$ cat src/rtl/sram_ctrl_pkg.sv
// Shared widths and types for the single-port SRAM arbiter and its response FIFOs.
package sram_ctrl_pkg;

    localparam int SRAM_ADDR_W    = 10;
    localparam int SRAM_DATA_W    = 38;
    localparam int SRAM_RSP_DEPTH = 2;

    typedef logic port_idx_t;

    typedef struct packed {
        logic                   we;
        logic [SRAM_ADDR_W-1:0] addr;
        logic [SRAM_DATA_W-1:0] wdata;
    } sram_req_t;

endpackage

$ cat src/rtl/sram_rsp_fifo.sv
// Small synchronous response FIFO; storage is reset so the head reads 0 when empty after reset.
module sram_rsp_fifo
    import sram_ctrl_pkg::*;
#(
    parameter int DATA_W = SRAM_DATA_W,
    parameter int DEPTH  = SRAM_RSP_DEPTH,
    localparam int PTR_W = (DEPTH > 1) ? $clog2(DEPTH) : 1,
    localparam int CNT_W = $clog2(DEPTH + 1)
) (
    input  logic              i_clk,
    input  logic              i_rst_n,
    input  logic              i_push,
    input  logic [DATA_W-1:0] i_wdata,
    input  logic              i_pop,
    output logic [DATA_W-1:0] o_rdata,
    output logic              o_full,
    output logic              o_empty,
    output logic [CNT_W-1:0]  o_count
);

    logic [DATA_W-1:0] r_mem [DEPTH];
    logic [PTR_W-1:0]  r_wr_ptr;
    logic [PTR_W-1:0]  r_rd_ptr;
    logic [CNT_W-1:0]  r_count;
    logic              w_do_push;
    logic              w_do_pop;

    function automatic logic [PTR_W-1:0] ptr_inc(input logic [PTR_W-1:0] p);
        return (p == PTR_W'(DEPTH - 1)) ? '0 : p + 1'b1;
    endfunction

    assign o_full    = (r_count == CNT_W'(DEPTH));
    assign o_empty   = (r_count == '0);
    assign o_count   = r_count;
    assign o_rdata   = r_mem[r_rd_ptr];
    assign w_do_pop  = i_pop & ~o_empty;
    assign w_do_push = i_push & (~o_full | w_do_pop);

    always_ff @(posedge i_clk or negedge i_rst_n) begin
        if (!i_rst_n) begin
            for (int i = 0; i < DEPTH; i++) begin
                r_mem[i] <= '0;
            end
            r_wr_ptr <= '0;
            r_rd_ptr <= '0;
            r_count  <= '0;
        end else begin
            if (w_do_push) begin
                r_mem[r_wr_ptr] <= i_wdata;
                r_wr_ptr        <= ptr_inc(r_wr_ptr);
            end
            if (w_do_pop) begin
                r_rd_ptr <= ptr_inc(r_rd_ptr);
            end
            r_count <= r_count + CNT_W'(w_do_push) - CNT_W'(w_do_pop);
        end
    end

endmodule

$ cat src/rtl/sram1rw_arbiter.sv
// Round-robin arbiter for two clients sharing one 1RW SRAM macro, with per-port read-response FIFOs.
module sram1rw_arbiter
    import sram_ctrl_pkg::*;
#(
    parameter int ADDR_W    = SRAM_ADDR_W,
    parameter int DATA_W    = SRAM_DATA_W,
    parameter int RSP_DEPTH = SRAM_RSP_DEPTH
) (
    input  logic              clock,
    input  logic              reset_n,
    input  logic              p0_req_valid,
    output logic              p0_req_ready,
    input  logic              p0_req_we,
    input  logic [ADDR_W-1:0] p0_req_addr,
    input  logic [DATA_W-1:0] p0_req_wdata,
    output logic              p0_rsp_valid,
    input  logic              p0_rsp_ready,
    output logic [DATA_W-1:0] p0_rsp_rdata,
    input  logic              p1_req_valid,
    output logic              p1_req_ready,
    input  logic              p1_req_we,
    input  logic [ADDR_W-1:0] p1_req_addr,
    input  logic [DATA_W-1:0] p1_req_wdata,
    output logic              p1_rsp_valid,
    input  logic              p1_rsp_ready,
    output logic [DATA_W-1:0] p1_rsp_rdata,
    output logic              sram_ce,
    output logic              sram_csb,
    output logic              sram_web,
    output logic              sram_oeb,
    output logic [ADDR_W-1:0] sram_a,
    output logic [DATA_W-1:0] sram_i,
    input  logic [DATA_W-1:0] sram_o
);

    localparam int CNT_W = $clog2(RSP_DEPTH + 1);

    sram_req_t         w_req [2];
    sram_req_t         w_gnt_req;
    logic [1:0]        w_valid;
    logic [1:0]        w_rsp_ready;
    logic [1:0]        w_pop;
    logic [1:0]        w_push;
    logic [1:0]        w_full;
    logic [1:0]        w_empty;
    logic [1:0]        w_elig;
    logic [1:0]        w_grant;
    logic [CNT_W-1:0]  w_count [2];
    logic [DATA_W-1:0] w_rdata [2];
    logic [2:0]        w_occ   [2];
    logic              w_any;
    port_idx_t         w_sel;

    logic              r_rd_inflight;
    port_idx_t         r_rd_port;
    port_idx_t         r_rr_ptr;

    assign w_req[0]    = '{we: p0_req_we, addr: p0_req_addr, wdata: p0_req_wdata};
    assign w_req[1]    = '{we: p1_req_we, addr: p1_req_addr, wdata: p1_req_wdata};
    assign w_valid     = {p1_req_valid, p0_req_valid};
    assign w_rsp_ready = {p1_rsp_ready, p0_rsp_ready};

    for (genvar gi = 0; gi < 2; gi++) begin : g_port
        // Occupancy counts the read already in the macro pipe, and credits a pop happening now.
        assign w_pop[gi]  = w_rsp_ready[gi] & ~w_empty[gi];
        assign w_push[gi] = r_rd_inflight && (r_rd_port == port_idx_t'(gi));
        assign w_occ[gi]  = 3'(w_push[gi]) + 3'(w_count[gi]) - 3'(w_pop[gi]);
        assign w_elig[gi] = w_valid[gi] &
                            (w_req[gi].we | ((w_occ[gi] < 3'(RSP_DEPTH)) & ~(w_full[gi] & ~w_pop[gi])));

        sram_rsp_fifo #(
            .DATA_W (DATA_W),
            .DEPTH  (RSP_DEPTH)
        ) u_rsp_fifo (
            .i_clk   (clock),
            .i_rst_n (reset_n),
            .i_push  (w_push[gi]),
            .i_wdata (sram_o),
            .i_pop   (w_pop[gi]),
            .o_rdata (w_rdata[gi]),
            .o_full  (w_full[gi]),
            .o_empty (w_empty[gi]),
            .o_count (w_count[gi])
        );
    end

    // Reset gates the grant combinationally so the macro is deselected the moment reset asserts.
    assign w_any     = reset_n & (|w_elig);
    assign w_sel     = (&w_elig) ? r_rr_ptr : port_idx_t'(w_elig[1]);
    assign w_grant   = w_any ? (2'b01 << w_sel) : 2'b00;
    assign w_gnt_req = w_req[w_sel];

    assign p0_req_ready = w_grant[0];
    assign p1_req_ready = w_grant[1];
    assign p0_rsp_valid = ~w_empty[0];
    assign p1_rsp_valid = ~w_empty[1];
    assign p0_rsp_rdata = w_rdata[0];
    assign p1_rsp_rdata = w_rdata[1];

    assign sram_ce  = clock;
    assign sram_csb = ~w_any;
    assign sram_web = ~(w_any & w_gnt_req.we);
    assign sram_oeb = ~(w_any & ~w_gnt_req.we);
    assign sram_a   = w_any ? w_gnt_req.addr  : '0;
    assign sram_i   = w_any ? w_gnt_req.wdata : '0;

    always_ff @(posedge clock or negedge reset_n) begin
        if (!reset_n) begin
            r_rr_ptr      <= 1'b0;
            r_rd_inflight <= 1'b0;
            r_rd_port     <= 1'b0;
        end else begin
            if (w_any) begin
                r_rr_ptr <= ~w_sel;
            end
            r_rd_inflight <= w_any & ~w_gnt_req.we;
            r_rd_port     <= w_sel;
        end
    end

endmodule
$ cat config.mk
export PLATFORM = asap7
export DESIGN_NAME = sram1rw_arbiter
export DESIGN_NICKNAME = d
export VERILOG_FILES = /design/src/rtl/sram_ctrl_pkg.sv /design/src/rtl/sram_rsp_fifo.sv /design/src/rtl/sram1rw_arbiter.sv
export SDC_FILE = /design/constraint.sdc
export NUM_CORES = 1
export LEC_CHECK = 0
export BUFFER_PORTS_ARGS = -buffer_cell BUFx3_ASAP7_75t_R
export CAP_MARGIN = 10
export CORE_MARGIN = 1
export CORE_UTILIZATION = 50
export CORNER = TC
export CTS_BUF_LIST = BUFx8_ASAP7_75t_R
export DETAILED_ROUTE_END_ITERATION = 10
export PLACE_DENSITY = 0.76
export SKIP_CTS_REPAIR_TIMING = 1
export SLEW_MARGIN = 0
export SYNTH_ARGS = -nofsm -noshare
export SYNTH_HDL_FRONTEND = slang
export SYNTH_SLANG_ARGS = --single-unit
export TNS_END_PERCENT = 20
$ cat constraint.sdc
# times in ps, capacitances in fF
create_clock -name clock -period 330 [get_ports clock]
set_input_delay 66 -clock clock [delete_from_list [all_inputs] [get_ports clock]]
set_output_delay 66 -clock clock [all_outputs]
set_load 1 [all_outputs]
======== Word level (Yosys, flattened, before mapping) ========
Index checks and enable logic that the tools add are counted.
storage, ports and cells
  word-level logic and storage cells ...... 106
  register bits ........................... 163
  input bits .............................. 142
operators by class
  eq/ne operators ......................... 2
  add/sub/neg operators ................... 12
  shifts and indexed selects .............. 1
  bitwise logic cells ..................... 38
  muxes and demuxes ....................... 23
  reduce and logical (&&, ||, !) cells .... 8
  magnitude comparators ................... 9
operators by type and width
  cell                                                                           number
  38-bit 2-to-1 mux                                                              9
  76-bit bitwise mux                                                             2
  49-bit 2-to-1 mux                                                              3
  38-bit demux with 1-bit select                                                 2
  1-bit bitwise AND                                                              15
  1-bit inverter                                                                 14
  2-bit >= comparator (second input constant)                                    5
  10-bit 2-to-1 mux                                                              1
  1-bit inverter with 2-bit output                                               5
  1-bit by 2-bit adder with 3-bit output                                         2
  3-bit by 2-bit less-than comparator with 1-bit output (second input constant)  2
  3-bit by 1-bit subtractor with 3-bit output                                    2
  1-bit 2-to-1 mux                                                               5
  1-bit adder (second input constant)                                            4
  2-bit by 1-bit adder with 2-bit output                                         2
  2-bit == test (second input constant)                                          2
  1-bit logical AND                                                              4
  2-bit zero test                                                                2
  2-bit by 1-bit less-than comparator with 1-bit output (second input constant)  2
  1-bit OR                                                                       4
  2-bit by 1-bit subtractor with 2-bit output                                    2
  2-bit 2-to-1 mux                                                               1
  2-bit AND reduction                                                            1
  2-bit OR reduction                                                             1
  1-bit by 1-bit << shifter with 2-bit output (first input constant)             1

======== Longest topological paths before layout ========
Gate-level depths: netlist of the first run.
  word-level depth ........................ 18
  gate-level depth with buffers ........... 8
  gate-level depth less buffers ........... 6

======== Hierarchy ========
A second synthesis of the first run with hierarchy kept.
unflattened totals
  cell total of the unflattened synthesis .. 1049
  area total of the unflattened synthesis .. 142.068 um2
by module, submodules not included
  module           area each (um2)  cells an instance  times used
  sram_rsp_fifo    58.466           402                2
  sram1rw_arbiter  25.136           245                1

==> results of run 1 <==
-- Yosys cell counts (4+ instances only) --
cell and count:
NOR2x1 79, OA211x2 4, AND2x4 11, BUFx3 16, OAI21x1 4, AO21x1 115, NAND2x1 120, AND2x2 92
BUFx2 53, DFFASRHQNx1 163, BUFx6f 4, OR4x1 4, XNOR2x2 4, OA21x2 202, INVx1 86
-- area by class of cell --
type	instances	area, um2	area share, %
Tie cell	163	7.13	4.02
Sequential cell	163	61.8	34.8
Clock inverter	15	2.71	1.53
Clock buffer	21	3.59	2.02
Tap cell	120	3.50	1.97
Inverter	88	3.91	2.20
Multi-Input combinational cell	654	62.1	35.0
Timing Repair Buffer	360	32.7	18.4
-- where the power goes --
| group | total, mW | internal (mW) | switching, mW |
|---|---|---|---|
| Clock | 0.487 | 0.237 | 0.250 |
| Sequential | 1.22 | 1.02 | 0.203 |
| Combinational | 1.73 | 1.04 | 0.689 |
-- through the flow --
step	hold slack, ps	area (um2)	setup TNS [ps]	worst slack, ps	cells
final	4.38	177	-6386	-105	1584
after global routing	0.167	177	-7771	-117	1584
after CTS	-3.47	174	-7311	-106	1548
after detailed placement	71.1	168	-849	-20.0	1513
after global placement	71.0	168	-751	-17.1	1513
after floorplan	44.8	141	0	0.826	1145
-- worst min-delay path by stage --
stage | cells past startpoint | slack (ps) | to
4_1_cts | 2 | -3 | g_port[1].u_rsp_fifo.r_mem[69]
5_1_grt | 2 | 0.2 | g_port[0].u_rsp_fifo.r_mem[17]
6_report | 2 | 4 | g_port[0].u_rsp_fifo.r_mem[17]
2_1_floorplan | 0 | 45 | g_port[0].u_rsp_fifo.o_count[0]
3_5_place_dp | 2 | 71 | g_port[0].u_rsp_fifo.r_mem[66]
3_3_place_gp | 2 | 71 | g_port[0].u_rsp_fifo.r_mem[41]
-- routing by layer --
metal  vias up  GRT usage, %  part of all wire [%]
M4         169          5.70                    14
M2        5350          22.6                    34
M5           0          4.55                   5.6
M3         681          19.2                    46
M6           0             0                     0
M7           -             0                     0
M1        3925             -                     -
-- flip-flops by register name (all words and copies together), names as in the netlist --
signal,flops
r_rr_ptr,1
g_port.u_rsp_fifo.r_rd_ptr,2
g_port.u_rsp_fifo.r_mem,152
r_rd_port,1
g_port.u_rsp_fifo.r_wr_ptr,2
g_port.u_rsp_fifo.o_count,4
r_rd_inflight,1
-- cells by family after synthesis --
family	after synthesis	synth area share [%]
AO/OA/AOI/OAI	332	24.2
AND/OR/NAND/NOR	317	21.3
buffers and inverters	165	7.83
flip-flops	163	46.0
XOR/XNOR	5	0.597
other	1	0.0326
==> out/metrics.yaml, run 1 <==
outcome: "finished with violations"
violations: "negative setup slack"
num_io_pins: 274
die-height_um: 18.4
critical_path_class: "flop to output port"
synthTopCellsByArea: "DFFASRHQNx1 46%, OA21x2 15%, NAND2x1 7.8%"
synth_warnings: 1
core_um2: 265
cap_violations: 0
rrSetupSlack_ps: 18
path_delay_family: "buffers and inverters"
path_cells: "BUFx3, OR4x1, AO21x2, INVx4, BUFx3, AND2x2, OA21x2, BUFx3"
fill_cells: 1425
rr_worst_depth: 8
setup_slack_ps: -105
dieArea_um2: 338
startpoint: "r_rd_inflight"
slew_headroom_pct: 4.71
finalWirelength_mm: 2.91
drv_slew: 0
final_common_cell: "BUFx3"
clkLatencyLatePin_ps: 88
max_clock_freq_mhz: 2300
cp.depth: 8
syn-cell-area_um2: 134
gp_congestion: 0.584
num_antenna_cells: 0
cts_tree: "done"
reg2reg_to: "g_port[0].u_rsp_fifo.r_mem[57]"
row_count: 60
synthArstFlopShare_pct: 100
yosys.area.top_type: "DFFASRHQNx1"
syn_to_final_growth_pct: 32.1
drive_above_1_share_pct: 49.0
synth-main-ff-cell: "DFFASRHQNx1"
synth_area_per_cell_um2: 0.137
drcViolationCount: 0
final_nets: 1593
fin_skew_ps: 6.67
wl_per_cell_um: 1.84
worst_hold_path_type: "primary input to flop"
grt_max_degree: 126
start_util_pct: 50.7
yosysSeqAreaShare_pct: 46.0
ir_drop_mv: 9.47
ant_nets: 0
grt_pass1_wl_mm: 4.64
synth.distinct_cells: 31
post-route-period-util_pct: 132
m4_wirelength_um: 399
vias: 10125
die_w_um: 18.4
critPathArrivalTime_ps: 369
drt_iter0_drc: 186
endpoint: "sram_i[18]"
path_buf_inv: 4
hold_viol: 0
r2r_start: "r_rd_inflight"
setup_viol: 118
cpMostUsedCell: "BUFx3"
place_hpwl_mm: 2.10
ys_ff_latch: 163
path_clk_slew_ps: 20
grt_overflow: 0
portBuffers: 273
cp_max_fo: 8
drtPass1Iterations: 4
layout_common_cells: "306 x BUFx3, 202 x OA21x2, 163 x DFFASRHQNx1, 163 x TIEHIx1, 119 x NAND2x1"
worstSetupStartpointType: "flop"
synthCells: 983
p_leak_nw: 136
critPathCaptureType: "output port"
wl_m2_mm: 1.00
max_stage_delay_ps: 74
grt.total_usage_pct: 10.4
crit_slowest_cell: "DFFASRHQNx1"
tightest_slew_ps: 305
m3_wirelength_mm: 1.35
final_util_pct: 66.9
avgViaCountPerCell: 6.39
required_ps: 264
hold_start: "sram_o[17]"
grt_pass1_vias: 9367
rsz0062_at_grt: "true"
power_density_nw_per_um2: 19400
netlist.area_leader.share_pct: 46.0
finalPower_mw: 3.43
period_minus_slack_ps: 435
(Power assumes the default switching activity.)
==> inputs of run 2 (changes only) <==
Settings changed: ABC_AREA set to 1.
==> run 2 against run 1 <==
The run still ends with negative setup slack unresolved; sequential power about the same; core utilization grew 0.72 points; clock power shrank 7.6%; critical path type unchanged.
==> out/metrics.yaml, run 2 <==
outcome: "finished with violations"
violations: "negative setup slack"
gp_congestion: 0.662  # +13%
cts_tree: "done"
synth_xor_area_share_pct: 0.848  # +0.25 points
rr_worst_depth: 8  # unchanged
p_leak_nw: 123  # -9.6%
cpMostUsedCell: "NOR2x1"
max_clock_freq_mhz: 2380  # +3.6%
syn_to_final_growth_pct: 31.9
ir_drop_mv: 8.64  # -8.8%
ant_nets: 0  # unchanged
layout_common_cells: "291 x BUFx3, 290 x NOR2x1, 191 x AO21x1"
ys_top_cells_by_count: "294 x NOR2x1, 191 x AO21x1, 163 x DFFASRHQNx1"
fin_skew_ps: 4.24  # -2.43 ps
vias: 9839  # -2.8%
hold_depth: 2  # unchanged
drv_slew: 0  # unchanged
ys_ff_latch: 163  # unchanged
grt_pass1_wl_mm: 4.65  # +0.30%
worstSetupStartpointType: "flop"
synth.distinct_cells: 21  # -32%
finalPower_mw: 3.24  # -5.5%
crit_slowest_cell: "DFFASRHQNx1"
pwr-share-seq_pct: 37.9  # +2.3 points
grt_pass1_vias: 9281  # -0.92%
critPathArrivalTime_ps: 354  # -15 ps
critical_path_class: "flop to output port"
yosysSeqAreaShare_pct: 46.7  # +0.69 points
cp_max_fo: 8  # unchanged
num_io_pins: 274  # unchanged
synthAdderAreaFrac_pct: 0  # unchanged
setup_slack_ps: -90.2  # +15.3 ps
tightest_slew_ps: 180  # -125 ps
num_antenna_cells: 0  # unchanged
syn-cell-area_um2: 132  # -1.5%
finalWirelength_mm: 2.99  # +2.5%
post-synth-top-count-cell: "NOR2x1"
synth_area_per_cell_um2: 0.140  # +2.5%
clkLatencyLatePin_ps: 84  # -4 ps
pre_cts_slack_ps: -12.8  # +7.23 ps
grt.total_usage_pct: 10.6  # +0.13 points
cap_violations: 0  # unchanged
synthCells: 945  # -3.9%
cellInternalPower_mw: 2.11  # -7.7%
drtPass1Iterations: 4  # unchanged
place_hpwl_mm: 2.13  # +1.7%
setup_viol: 110  # -6.8%
hold_viol: 0  # unchanged
netlist.area_leader.share_pct: 46.7  # +0.69 points
dieArea_um2: 334  # -1.3%
drive_above_1_share_pct: 31.3  # -18 points
avgViaCountPerCell: 6.38  # -0.18%
grt_max_degree: 163  # +29%
synth_warnings: 1  # unchanged
die-height_um: 18.3  # -0.66%
final_common_cell: "BUFx3"
yosys.area.top_type: "DFFASRHQNx1"
critPathCaptureType: "output port"
worst_hold_path_type: "primary input to flop"
synth-main-ff-cell: "DFFASRHQNx1"
die_w_um: 18.3  # -0.66%
p_switching_mw: 1.13  # -0.98%
slew_headroom_pct: 43.7  # +39 points
path_cells: "AOI21x1, NOR2x1, OAI21x1, AOI21x1, BUFx6f, BUFx12f, NOR2x1, NOR2x1, BUFx3"
power_density_nw_per_um2: 18600  # -3.9%
drt_iter0_drc: 232  # +25%
combPwrFrac_pct: 48.2  # -2.1 points
start_util_pct: 51.3  # +0.61 points
largest_register_ffs: 152  # unchanged
synthArstFlopShare_pct: 100  # unchanged
row_count: 59  # -1.7%
path_clk_slew_ps: 17  # -2 ps
wl_per_cell_um: 1.94  # +5.3%
synthTopCellsByArea: "DFFASRHQNx1 47%, NOR2x1 19%, AO21x1 13%"
portBuffers: 273  # unchanged
rsz0062_at_grt: "true"
synth_comb_area_leader: "simple AND/OR/NAND/NOR gates"
power.share.switching_pct: 34.9  # +1.6 points
largest-register: "g_port.u_rsp_fifo.r_mem"
pwr-share-clk_pct: 13.9  # -0.3 points
required_ps: 264  # about the same
period_minus_slack_ps: 420  # -15.3 ps
drcViolationCount: 0  # unchanged
synthSimpleGateAreaFrac_pct: 23.4  # +2.1 points
synth_compound_area_share_pct: 22.2  # -2.0 points
post-route-period-util_pct: 127  # -4.6 points
max_stage_delay_ps: 76  # +2 ps
rrSetupSlack_ps: 8  # -10 ps
grt_overflow: 0  # unchanged
core_um2: 258  # -2.6%
final_nets: 1554  # -2.4%
==> run 2: cell types whose count changed after synthesis, moves of 12 or more <==
cell and change:
BUFx6f +12, NAND2x1 -109, AOI21x1 +46, NOR2x1 +215, OA21x2 -202, AND2x2 -53, AO21x1 +76, BUFx2 -16
OAI21x1 +54, INVx1 -32
==> run 2: final cells by class <==
class | count | area, um2
sequential | 163 | 61.8
clock inverter | 14 | 1.31
timing repair buffer | 350 | 33.1
inverter | 56 | 2.58
tap | 118 | 3.44
tie | 163 | 7.13
fill | 1337 | 83.5
clock buffer | 21 | 3.59
multi-input combinational | 657 | 61.7
==> run 2: logic make-up (layout without fill, tap and decap cells) <==
kind of cell / Yosys count / count (layout)
buffers and inverters: 124 / 441
xor gates and xnor gates: 7 / 7
DFF: 163 / 163
other: 1 / 163
and+or+nand+nor: 350 / 350
AOI/OAI and AO/OA: 300 / 300
==> run 2: worst paths after layout <==
| path | from | endpoint |
|---|---|---|
| min in group asynchronous | reset_n | g_port[1].u_rsp_fifo.r_mem[67] |
| setup / recovery | g_port[1].u_rsp_fifo.o_count[0] | sram_i[17] |
| setup reg to reg | r_rd_inflight | g_port[0].u_rsp_fifo.r_mem[27] |
| max in group asynchronous | reset_n | g_port[0].u_rsp_fifo.r_mem[0] |
| hold reg to reg | r_rr_ptr | r_rr_ptr |
| hold / removal | sram_o[27] | g_port[1].u_rsp_fifo.r_mem[27] |
==> run 2: layer usage <==
| layer | vias to the layer above | global-route usage [%] | routed length, um |
|---|---|---|---|
| M7 | - | 0 | 0 |
| M1 | 3794 | - | - |
| M5 | 2 | 3.40 | 113 |
| M6 | 0 | 0 | 1 |
| M4 | 125 | 6.97 | 430 |
| M3 | 698 | 20.5 | 1440 |
| M2 | 5220 | 21.5 | 997 |
==> run 2: critical path: cells and delay by family, from the launching register on <==
kind	cells	cell delay (ps)
and+or+nand+nor	3	45
buffers and inverters	3	68
AOI/OAI and AO/OA	3	73
DFF	1	76
==> run 2: power by group through the flow <==
stage / clock network (mW) / logic (mW) / registers (mW)
final: 0.450 / 1.56 / 1.23
after global routing: 0.474 / 1.65 / 1.25
after CTS: 0.456 / 1.55 / 1.23
after detailed placement: 0.00599 / 1.54 / 1.24
after global placement: 0.00599 / 1.53 / 1.24
after floorplan: 0.00459 / 1.05 / 1.22
==> run 2: per-stage QoR <==
| stage | area (um2) | utilization, % | hold slack [ps] | setup TNS [ps] | std cells |
|---|---|---|---|---|---|
| floorplan | 139 | - | 44.8 | 0 | 1107 |
| global placement | 165 | 63.9 | 65.3 | -379 | 1469 |
| detailed placement | 165 | 63.9 | 65.3 | -434 | 1469 |
| CTS | 170 | 65.7 | -29.7 | -5892 | 1503 |
| global route | 175 | 67.6 | 0.255 | -6252 | 1542 |
| finish | 175 | 67.6 | 3.27 | -4756 | 1542 |
==> inputs of run 3 (changes only) <==
Settings changed: SETUP_SLACK_MARGIN set to 20.0.
==> run 3 against run 2 <==
Critical path depth did not move; worst hold slack improved by 0.73 ps; the run still ends with negative setup slack unresolved; wire length barely moved; combinational power barely moved; count of clock-buffer cells in the layout rose by 1; clock power rose by 6.2%; sequential power barely moved; via count fell by 0.74%; sequential cell count did not move; sequential share of layout area rose by 0.35 points; fmax fell by 0.98%.
==> out/metrics.yaml, run 3 (synthesized netlist as in run 2, its figures left out) <==
num_antenna_cells: 0  # unchanged
pre_cts_slack_ps: -11.1  # +1.69 ps
rsz0062_at_grt: "true"
required_ps: 264  # about the same
grt_pass1_wl_mm: 4.77  # +2.6%
violations: "negative setup slack"
vias: 9766  # -0.74%
cp_max_fo: 23  # +15
setup_slack_ps: -94.4  # -4.16 ps
largest-register: "g_port.u_rsp_fifo.r_mem"
worstSetupStartpointType: "flop"
cts_tree: "done"
grt_max_degree: 77  # -53%
place_hpwl_mm: 2.18  # +2.1%
die_w_um: 18.3  # unchanged
grt_pass1_vias: 9334  # +0.57%
post-route-period-util_pct: 129  # +1.3 points
path_clk_slew_ps: 18  # about the same
fin_skew_ps: 4.79  # +0.548 ps
num_io_pins: 274  # unchanged
cap_violations: 0  # unchanged
worst_hold_path_type: "primary input to flop"
critPathArrivalTime_ps: 358  # +4 ps
power_density_nw_per_um2: 18800  # +1.1%
syn_to_final_growth_pct: 30.7
drtPass1Iterations: 4  # unchanged
finalPower_mw: 3.25  # about the same
portBuffers: 273  # unchanged
row_count: 59  # unchanged
ir_drop_mv: 10.2  # +18%
tightest_slew_ps: 188  # +8.36 ps
final_common_cell: "NOR2x1"
period_minus_slack_ps: 424  # +4.16 ps
finalWirelength_mm: 2.99  # about the same
critPathCaptureType: "output port"
grt.total_usage_pct: 10.9  # +0.31 points
p_leak_nw: 120  # -2.2%
ant_nets: 0  # unchanged
outcome: "finished with violations"
hold_viol: 0  # unchanged
drive_above_1_share_pct: 30.4  # -0.85 points
wl_per_cell_um: 1.95  # +0.92%
largest_register_ffs: 152  # unchanged
start_util_pct: 51.3  # unchanged
die-height_um: 18.3  # unchanged
final_nets: 1541  # -0.84%
dieArea_um2: 334  # unchanged
max_clock_freq_mhz: 2360  # -0.98%
gp_congestion: 0.694  # +4.8%
slew_headroom_pct: 41.1  # -2.6 points
avgViaCountPerCell: 6.39  # +0.10%
drt_iter0_drc: 223  # -3.9%
critical_path_class: "flop to output port"
setup_viol: 101  # -8.2%
core_um2: 258  # unchanged
clkLatencyLatePin_ps: 85  # about the same
layout_common_cells: "293 x NOR2x1, 290 x BUFx3, 191 x AO21x1"
rrSetupSlack_ps: 35  # +26 ps
drv_slew: 0  # unchanged
grt_overflow: 0  # unchanged
drcViolationCount: 0  # unchanged
## run 3: per-layer routing
layer	routed length, um	track usage (%)	vias to the layer above
M7	0	0	-
M5	109	3.84	2
M1	-	-	3768
M6	1	0	0
M4	450	6.83	116
M3	1430	20.8	753
M2	995	22.4	5127
## run 3: area by class of cell
| type | instances | area (um2) |
|---|---|---|
| fill | 1360 | 85.2 |
| sequential | 163 | 61.8 |
| multi-input combinational | 657 | 61.5 |
| timing repair buffer | 337 | 30.9 |
| tie | 163 | 7.13 |
| clock buffer | 22 | 3.76 |
| tap | 118 | 3.44 |
| inverter | 56 | 2.51 |
| clock inverter | 13 | 1.88 |
## run 3: metrics by stage
| step | utilization, % | setup TNS (ps) | std cells | area [um2] | hold WS (ps) |
|---|---|---|---|---|---|
| final | 67.0 | -4744 | 1529 | 173 | 4.00 |
| after global routing | 67.0 | -6718 | 1529 | 173 | -0.0191 |
| after CTS | 66.0 | -6478 | 1500 | 170 | -1.51 |
| after detailed placement | 63.9 | -375 | 1466 | 165 | 68.4 |
| after global placement | 63.9 | -237 | 1466 | 165 | 68.8 |
| after floorplan | - | 0 | 1107 | 139 | 44.8 |
## run 3: worst paths after layout
check / end / depth (start not counted) / startpoint
max: sram_i[3] / 9 / g_port[1].u_rsp_fifo.o_count[0]
min: g_port[1].u_rsp_fifo.r_mem[61] / 2 / sram_o[23]
max reg2reg: g_port[1].u_rsp_fifo.r_mem[16] / 8 / g_port[1].u_rsp_fifo.o_count[0]
min reg2reg: r_rr_ptr / 1 / r_rr_ptr
max in group asynchronous: g_port[1].u_rsp_fifo.r_mem[54] / 3 / reset_n
min in group asynchronous: g_port[1].u_rsp_fifo.r_mem[69] / 2 / reset_n
## run 3: critical path, stage by stage, from the launching register on
cell         delay (ps)
DFFASRHQNx1          75
AOI21x1              23
NOR2x1               16
OAI21x1              22
INVx3                13
OAI21x1              23
BUFx24               38
OAI21x1              20
NOR2x1               13
BUFx3                20
## run 3: report_power, final
| group | leakage (nW) | switching, mW | internal, mW | total [mW] |
|---|---|---|---|---|
| logic | 85.2 | 0.665 | 0.877 | 1.54 |
| clock network | 6.63 | 0.237 | 0.242 | 0.478 |
| registers | 28.1 | 0.235 | 0.992 | 1.23 |
